==> src/rtl/narrow_store.sv <==
// narrow_store: narrows a 32-bit value to byte, halfword or word and writes it
// through a 16-bit memory port with a valid/ack handshake. Word stores are
// split into two halfword writes, low half first. Reports signed overflow of
// the narrowing and misaligned/illegal requests on a one-cycle done pulse.
module narrow_store #(
  parameter int ADDR_W = 32
) (
  input  logic              clk,
  input  logic              rst,
  input  logic              start,
  input  logic [1:0]        mode,
  input  logic [ADDR_W-1:0] addr,
  input  logic [31:0]       data_in,
  output logic              mem_we,
  output logic [ADDR_W-1:0] mem_addr,
  output logic [15:0]       mem_wdata,
  output logic [1:0]        mem_be,
  input  logic              mem_ack,
  output logic              busy,
  output logic              done,
  output logic              ovf,
  output logic              err
);

  typedef enum logic [1:0] {IDLE, WR0, WR1, FIN} state_t;

  localparam logic [1:0] MODE_BYTE = 2'b00;
  localparam logic [1:0] MODE_HALF = 2'b01;
  localparam logic [1:0] MODE_WORD = 2'b10;
  localparam logic [1:0] MODE_ILL  = 2'b11;

  state_t            state_reg, state_next;
  logic [31:0]       data_reg;
  logic [1:0]        mode_reg;
  logic [ADDR_W-1:0] addr_reg;
  logic              ovf_reg, err_reg;

  logic              req_err, req_ovf;
  logic              byte_fits, half_fits;

  // Classify the incoming request: the truncated value fits when every bit
  // above the kept sign bit equals that sign bit.
  always_comb begin
    byte_fits = (&data_in[31:7])  | ~(|data_in[31:7]);
    half_fits = (&data_in[31:15]) | ~(|data_in[31:15]);
    req_err   = (mode == MODE_ILL) || ((mode != MODE_BYTE) && addr[0]);
    req_ovf   = 1'b0;
    if (!req_err) begin
      case (mode)
        MODE_BYTE: req_ovf = ~byte_fits;
        MODE_HALF: req_ovf = ~half_fits;
        default:   req_ovf = 1'b0;
      endcase
    end
  end

  // State register plus request capture; status flags only change on an
  // accepted start so they stay readable after done.
  always_ff @(posedge clk) begin
    if (rst) begin
      state_reg <= IDLE;
      data_reg  <= '0;
      mode_reg  <= '0;
      addr_reg  <= '0;
      ovf_reg   <= 1'b0;
      err_reg   <= 1'b0;
    end else begin
      state_reg <= state_next;
      if (state_reg == IDLE && start) begin
        data_reg <= data_in;
        mode_reg <= mode;
        addr_reg <= addr;
        ovf_reg  <= req_ovf;
        err_reg  <= req_err;
      end
    end
  end

  // Next-state and memory port decode; the port is idle (all zero) outside
  // the two write states.
  always_comb begin
    state_next = state_reg;
    mem_we     = 1'b0;
    mem_addr   = '0;
    mem_wdata  = '0;
    mem_be     = 2'b00;
    case (state_reg)
      IDLE: begin
        if (start) state_next = req_err ? FIN : WR0;
      end
      WR0: begin
        mem_we = 1'b1;
        if (mode_reg == MODE_BYTE) begin
          mem_addr = {addr_reg[ADDR_W-1:1], 1'b0};
          if (addr_reg[0]) begin
            mem_be    = 2'b10;
            mem_wdata = {data_reg[7:0], 8'h00};
          end else begin
            mem_be    = 2'b01;
            mem_wdata = {8'h00, data_reg[7:0]};
          end
        end else begin
          mem_addr  = addr_reg;
          mem_be    = 2'b11;
          mem_wdata = data_reg[15:0];
        end
        if (mem_ack) state_next = (mode_reg == MODE_WORD) ? WR1 : FIN;
      end
      WR1: begin
        mem_we    = 1'b1;
        mem_addr  = addr_reg + ADDR_W'(2);
        mem_be    = 2'b11;
        mem_wdata = data_reg[31:16];
        if (mem_ack) state_next = FIN;
      end
      FIN: begin
        state_next = IDLE;
      end
      default: state_next = IDLE;
    endcase
  end

  // Status outputs derived from state and the held flags.
  always_comb begin
    busy = (state_reg != IDLE);
    done = (state_reg == FIN);
    ovf  = ovf_reg;
    err  = err_reg;
  end

endmodule

==> config.mk <==
export PLATFORM = asap7
export DESIGN_NAME = narrow_store
export DESIGN_NICKNAME = d
export VERILOG_FILES = /design/src/rtl/narrow_store.sv
export SDC_FILE = /design/constraint.sdc
export NUM_CORES = 1
export LEC_CHECK = 0
export ABC_AREA = 1
export BUFFER_PORTS_ARGS = -buffer_cell BUFx2_ASAP7_75t_R
export CAP_MARGIN = 20
export CORE_AREA = 1.2 1.2 13 13.2
export CORNER = BC
export DETAILED_ROUTE_END_ITERATION = 8
export DIE_AREA = 0 0 14.2 14.4
export PLACE_DENSITY_LB_ADDON = 0.08
export SYNTH_ARGS = -nofsm -noshare
export SYNTH_HDL_FRONTEND = slang
export SYNTH_SLANG_ARGS = --single-unit
==> constraint.sdc <==
# times in ps, capacitances in fF
create_clock -name clk -period 252 [get_ports clk]
set_input_delay 12.6 -clock clk [delete_from_list [all_inputs] [get_ports clk]]
set_output_delay 12.6 -clock clk [all_outputs]
set_load 1 [all_outputs]
==> impl_results.md, run 1 <==
* Startpoint of the most critical setup path: addr_reg[5]$_SDFFE_PP0P_
* Status: finished clean
* Hold Crit Class: input port to flip-flop
* Iter 0 DRT Violations at 86
* Maximum operating frequency at 4062 MHz
* Crit path largest cell delay at around 47 ps
* CP required at approximately 240 ps
* Number of distinct standard cells referenced by the synthesized netlist at 32
* Worst path cell trace: NOR2x2 -> BUFx3 -> NAND2x1 -> NOR2x1 -> NAND3x1 -> XOR2x2 -> AO21x1 -> BUFx2
* Number of global-route vias before repair at 5,981
* Min Clock Period, post-route at 246.2 ps
* Area growth syn-to-layout at 38.26%
* Placement-stage cell area at between 70 and 80 sq um
* Setup repair after global routing missed its margin: true
* Sequential-to-total area share from yosys stat at 29.96%
* Standard-cell rows at 43
* IO Pins at between 100 and 150
* Pre-CTS setup slack at 38.07 ps
* NumNets Final at 938
* Aggregate routed wire length at 1791 um
* Post-synthesis instance area at between 60 and 70 sq um
* N_diodes at 0
* Global-route track usage on M3 at 23.34%
* Complex-gate fraction of the synthesized area at roughly 30%
* Insertion delay of the later-clocked pin in the worst-skew pair at about 48 ps
* Adder and majority gate portion of the synthesized area at 0.1926%
* TritonCTS clock tree: done
* Most used cells in the layout excluding fill and tap cells: BUFx2 (279), OA21x2 (112), INVx1 (74), NOR2x1 (61), DFFHQNx1 (58)
* Critical Path Slowest Stage Cell: DFFHQNx1
* Reg2Reg Setup Slack at 43 ps
* Logic depth of the worst register-to-register path at 7
* Cell chosen for the clock root: BUFx4
* Largest net degree at the start of global routing at 57
* Residual DRC at 0
* Synth Net Count at roughly 650
* Mean area per synthesized cell at 0.1177 sq um
* Final Hold Fails at 0
* Average via count per standard cell at between 6 and 7
* Share of the synthesized netlist area taken by xor and xnor gates at 1.198%
* Source of the worst register-to-register timing path: state_reg[1]$_SDFFE_PP0P_
* Pre-Repair DR Iteration Count at 4
* Logic depth of the worst path, buffers included at 8
* Number of sinks handled by clock tree synthesis at 70
* Max H-tree Level at 3
* Warning count from the yosys run at 1
* Final setup fails at 0
* Global routing usage summed across all routing layers at 10.68%
* Buffer and inverter count on the worst path at 2
* Power density normalized to cell area at 18,100 mW/mm^2
* Worst VDD drop at 0.007262 V
* Number of clock buffers inserted by TritonCTS at 9
* Routed vias at 6,254
* Timing endpoint of the critical path: mem_addr[16]
* Leakage dissipation at 58.44 nW
* M4 layer usage reported by global route at 3.053%
* Maximum buffer depth of the clock tree at 2
* CP Max Fanout at 3
* Worst slew margin relative to its limit at 68.68%
* Hpwl dp at approximately 1300 um
* Count of final max-slew check failures at 0
* PortBufs at 124
* Cell taking the most area after synthesis: DFFHQNx1
* Worst Tran Pin Value at about 100 ps
* Critical path launch point type: flip-flop
* Post-synthesis simple-gate area fraction at 28.65%
* Period Utilization, post-route at about 100%
* Final hold slack at ~2 ps
* Nature of the critical path endpoint: primary output
* Share of the synthesized area in the top cell type at 29.96%
* Starting density of the core at 50.08%
* Residual antenna-violating net count after detailed routing at 0
* Die Width at 14.20 um
* Clock transition at the registers of the reported paths at 19 ps
* Smallest setup slack after layout at between 5 and 6 ps
* Top Usage Layer GRT: M3
* Core Box Area at roughly 140 sq um
* Area enclosed by the die boundary at 204.5 sq um
* M2 track demand over resource at 21.17%
* Dominant combinational cell family by area after synthesis: compound AO/OA/AOI/OAI gates
* Global route total overflow at 0
* Fraction of layout instances using a drive strength above 1 at about three fifths
* Area of all placed cells without fillers at approximately 94 sq um
* Register bit total from synthesis at 70
* Post-Synthesis Cells at 579
* WL/cell at between 1.5 and 2 um
* Final estimated routing congestion in global placement at about 0.56
* Clk_skew at 2.422 ps
* Largest delay share family, worst path: simple AND/OR/NAND/NOR gates
* Worst endpoint data arrival time at between 200 and 250 ps
* Critical register-to-register path endpoint: addr_reg[10]$_SDFFE_PP0P_
* Most common cell after layout, fill and taps aside: BUFx2
* Global-route wire length before repair at 2816 um
* Vertical die dimension at 14.40 um
* Max-cap viol count at 0
* Setup CP Type: flip-flop to primary output
* Synth top area cells: DFFHQNx1 (30%), OA21x2 (17%), NOR2x1 (8.2%)
-- cells in the mapped netlist --
| master | number |
|---|---|
| BUFx2 | 18 |
| OAI21x1 | 10 |
| AO21x1 | 19 |
| OR4x2 | 1 |
| XOR2x1 | 1 |
| AOI21x1 | 19 |
| AO32x1 | 9 |
| AND2x4 | 2 |
| BUFx4f | 2 |
| NAND2x1 | 51 |
| MAJx2 | 1 |
| AND4x1 | 3 |
| AND3x4 | 1 |
| NAND3x1 | 14 |
| AND2x2 | 17 |
| OR3x1 | 2 |
| OR4x1 | 1 |
| AO22x1 | 16 |
| OA211x2 | 12 |
| INVx2 | 1 |
| XOR2x2 | 4 |
| NOR3x1 | 3 |
| NOR2x1 | 64 |
| BUFx3 | 9 |
| BUFx6f | 3 |
| AND3x1 | 23 |
| INVx1 | 76 |
| NOR2x2 | 8 |
| DFFHQNx1 | 70 |
| INVx3 | 1 |
| NAND2x2 | 6 |
| OA21x2 | 112 |
-- how the worst min path moves through the flow --
stage          slack, ps     start  cells after the start                         to
5_1_grt              0.1  addr[21]                      4  addr_reg[21]$_SDFFE_PP0P_
4_1_cts            0.009   addr[8]                      4   addr_reg[8]$_SDFFE_PP0P_
3_5_place_dp          30  addr[15]                      2  addr_reg[15]$_SDFFE_PP0P_
3_3_place_gp          30  addr[27]                      2  addr_reg[27]$_SDFFE_PP0P_
6_report               2   addr[4]                      4   addr_reg[4]$_SDFFE_PP0P_
2_1_floorplan         18   addr[0]                      1   addr_reg[0]$_SDFFE_PP0P_
-- per-stage QoR --
step                      power, W  cells  TNS, ps  utilization, %
after floorplan           0.001071    579        0               -
after global placement    0.001180    767        0           57.35
after detailed placement  0.001183    767        0           57.35
after CTS                 0.001676    933        0           67.48
after global routing      0.001752    959  -0.8371           69.24
final                     0.001705    959        0           69.24
-- cell families after synthesis --
kind of cell | Yosys count
AND/OR/NAND/NOR | 196
adder cells (fa/ha/maj) | 1
AO/OA/AOI/OAI | 197
XOR/XNOR | 5
flip-flops | 70
buffers and inverters | 110
-- tightest hold or removal path, stage by stage --
cell and delay (ps):
BUFx2 11, BUFx2 12, BUFx2 12, OA21x2 16
-- layout make-up --
type,instances,area (sq um)
Timing Repair Buffer,310,23.31
Tap cell,86,2.508
Clock inverter,3,0.2916
Sequential cell,70,20.59
Multi-Input combinational cell,399,41.67
Inverter,78,3.485
Clock buffer,13,2.347
Fill cell,742,41.84
-- power breakdown --
group | internal (W) | switching, W
Sequential | 0.000533 | 0.0000651
Combinational | 0.000343 | 0.000322
Clock | 0.000261 | 0.000180
Total | 0.00114 | 0.000567
-- routing by layer --
metal	vias up	wire, um
M7	-	0
M6	0	0
M5	0	84
M4	77	150
M3	341	935
M2	3332	620
M1	2504	-
-- repair_timing --
item | 4_1_cts | 5_1_grt
resized for setup | 7 | 12
hold buffers | 145 | 10
gates cloned | 0 | 0
pin swaps | 0 | 6
setup endpoints to repair | 20 | 17
endpoints found under the hold margin | 68 | 10
setup buffers | 5 | 16
Note: power is estimated with default switching activity, not from simulation.
==> run 2: changes to the inputs <==
Settings changed: CORE_AREA 1.2 1.2 13 13.2 to 1 1 12.8 13, DIE_AREA 0 0 14.2 14.4 to 0 0 13.8 14, REMOVE_ABC_BUFFERS from default to 1.
==> run 2 against run 1 <==
Effect of this change: die area shrank 5.5%; clock power fell by 7.9%; highest routed layer unchanged; largest cell class unchanged; utilization down 2.8 points; global-route usage is 0.24 points higher; flip-flop and latch count unchanged; largest power group unchanged; critical path type unchanged; cell count is 1.0% lower; combinational power fell by 2%; hold slack worse by 0.58 ps; non-clock buffer count shrank 12.
==> impl_results.md, run 2 (synthesis results as in run 1) <==
* Iter 0 DRT Violations at 120 (was 86)
* Clock transition at the registers of the reported paths at 19 ps (about the same)
* Hpwl dp at 1210 um (was 1272 um)
* Cell chosen for the clock root: BUFx4 (unchanged)
* IO Pins at 125 (unchanged)
* Critical path launch point type: flip-flop (unchanged)
* Die Width at 13.80 um (was 14.20 um)
* Buffer and inverter count on the worst path at 3 (was 2)
* Largest delay share family, worst path: buffers and inverters (was simple AND/OR/NAND/NOR gates)
* Fraction of layout instances using a drive strength above 1 at 57.61% (was 58.30%)
* Crit path largest cell delay at 50 ps (was 47 ps)
* Count of final max-slew check failures at 0 (unchanged)
* Setup CP Type: flip-flop to primary output (unchanged)
* Most common cell after layout, fill and taps aside: BUFx2 (unchanged)
* Power density normalized to cell area at 17,830 mW/mm^2 (was 18,100 mW/mm^2)
* Aggregate routed wire length at 1701 um (was 1791 um)
* Worst path cell trace: INVx3 -> NOR2x1 -> NOR2x1 -> BUFx3 -> AO21x1 -> AOI21x1 -> BUFx2 (was NOR2x2 -> BUFx3 -> NAND2x1 -> NOR2x1 -> NAND3x1 -> XOR2x2 -> AO21x1 -> BUFx2)
* Final core utilization at 66.45% (was 69.24%)
* Sum of negative setup slack at 0 ps (unchanged)
* WL/cell at 1.792 um (was 1.868 um)
* Final Hold Fails at 0 (unchanged)
* Final estimated routing congestion in global placement at 0.5350 (was 0.5628)
* CP required at 239 ps (about the same)
* Worst VDD drop at 0.005647 V (was 0.007262 V)
* Smallest setup slack after layout at 3.666 ps (was 5.837 ps)
* Average via count per standard cell at 6.418 (was 6.521)
* Global routing usage summed across all routing layers at 10.92% (was 10.68%)
* Status: finished clean (unchanged)
* Starting density of the core at 48.72% (was 50.08%)
* Routed vias at 6,091 (was 6,254)
* Leakage dissipation at 57.18 nW (was 58.44 nW)
* Worst slew margin relative to its limit at 68.40% (was 68.68%)
* Setup repair after global routing missed its margin: true (unchanged)
* Maximum operating frequency at 4027 MHz (was 4062 MHz)
* Residual antenna-violating net count after detailed routing at 0 (unchanged)
* Residual DRC at 0 (unchanged)
* M3 Routed Length at 901 um (was 935 um)
* Final setup fails at 0 (unchanged)
* Max H-tree Level at 3 (unchanged)
* CP Max Fanout at 19 (was 3)
* N_diodes at 0 (unchanged)
* Vertical die dimension at 14 um (was 14.40 um)
* Number of sinks handled by clock tree synthesis at 70 (unchanged)
* Area enclosed by the die boundary at 193.2 sq um (was 204.5 sq um)
* Area growth syn-to-layout at 36.40% (was 38.26%)
* Clk_skew at 2.465 ps (was 2.422 ps)
* Max-cap viol count at 0 (unchanged)
* PortBufs at 124 (unchanged)
* Global route total overflow at 0 (unchanged)
* Core Box Area at 139.9 sq um (was 136.0 sq um)
* Largest net degree at the start of global routing at 57 (unchanged)
* Standard-cell rows at 44 (was 43)
* Pre-CTS setup slack at 50.39 ps (was 38.07 ps)
* Detail Route M4 WL at 148 um (was 150 um)
* Nature of the critical path endpoint: primary output (unchanged)
* NumNets Final at 926 (was 938)
* Min Clock Period, post-route at 248.3 ps (was 246.2 ps)
* Maximum buffer depth of the clock tree at 2 (unchanged)
* TritonCTS clock tree: done (unchanged)
* Period Utilization, post-route at 98.55% (was 97.68%)
* Insertion delay of the later-clocked pin in the worst-skew pair at 48 ps (about the same)
* Library cell appearing most often on the critical path: NOR2x1
* Number of global-route vias before repair at 5,994 (was 5,981)
* Global-route wire length before repair at 2715 um (was 2816 um)
* Number of clock buffers inserted by TritonCTS at 9 (unchanged)
* Pre-Repair DR Iteration Count at 3 (was 4)
* Most used cells in the layout excluding fill and tap cells: BUFx2 (271), OA21x2 (112), INVx1 (74), NOR2x1 (62), DFFHQNx1 (58) (was BUFx2 (279), OA21x2 (112), INVx1 (74), NOR2x1 (61), DFFHQNx1 (58))
* Critical Path Slowest Stage Cell: DFFHQNx1 (unchanged)
* Final hold slack at 1.399 ps (was 1.974 ps)
* M2 wire length at 588 um (was 620 um)
* Worst endpoint data arrival time at 236 ps (was 234 ps)
* Hold Crit Class: input port to flip-flop (unchanged)
* Worst Tran Pin Value at 101.1 ps (was 100.2 ps)
[run 2: layout make-up]
class	count	area (sq um)
fillers	828	46.92
repair buffers	298	22.29
flip-flops and latches	70	20.59
well taps	88	2.566
clock inverters	4	0.3645
clock buffers	12	2.027
inverters	78	3.485
multi-input cells	399	41.61
[run 2: timing repair]
item,CTS,global route
hold buffers,142,5
hold endpoints to repair,68,5
resized for setup,6,10
setup buffers,1,14
pin swaps,0,1
setup endpoints to repair,6,16
[run 2: stage by stage]
stage / cells / total power (W) / cell area [sq um]
after detailed placement: 771 / 0.001186 / 78.19
after CTS: 930 / 0.001637 / 91.15
final: 949 / 0.001657 / 92.93
after global routing: 949 / 0.001706 / 92.93
after global placement: 771 / 0.001183 / 78.19
after floorplan: 547 / 0.001031 / 65.36
[run 2: path summary, 6_finish.rpt]
path,start,to,slack [ps],cells after the start
worst max-delay path,state_reg[1]$_SDFFE_PP0P_,mem_addr[9],4,7
worst min-delay path,addr[26],addr_reg[26]$_SDFFE_PP0P_,1,4
worst max register to register,state_reg[1]$_SDFFE_PP0P_,addr_reg[28]$_SDFFE_PP0P_,44,7
worst min register to register,mode_reg[0]$_SDFFE_PP0P_,mode_reg[0]$_SDFFE_PP0P_,40,1
[run 2: worst reg2reg max path: stages, from the launching register on]
cell	delay (ps)
DFFHQNx1	50
BUFx3	24
AND3x4	24
INVx2	21
BUFx6f	34
AOI21x1	18
OA21x2	17
BUFx2	13
[run 2: where the power goes]
group	internal (W)	leakage, nW	switching, W
Clock	0.000228	2.10	0.000178
Sequential	0.000533	11.8	0.0000640
Combinational	0.000335	43.3	0.000318
Total	0.00110	57.2	0.000560
[run 2: routing by layer]
layer  track usage, %  share of wire (%)  vias to the layer above
M3              24.64                 53                      320
M7                  0                  0                        -
M1                  -                  -                     2481
M6                  0                  0                        0
M5              3.317                3.6                        0
M2              21.68                 35                     3213
M4              3.009                8.7                       77
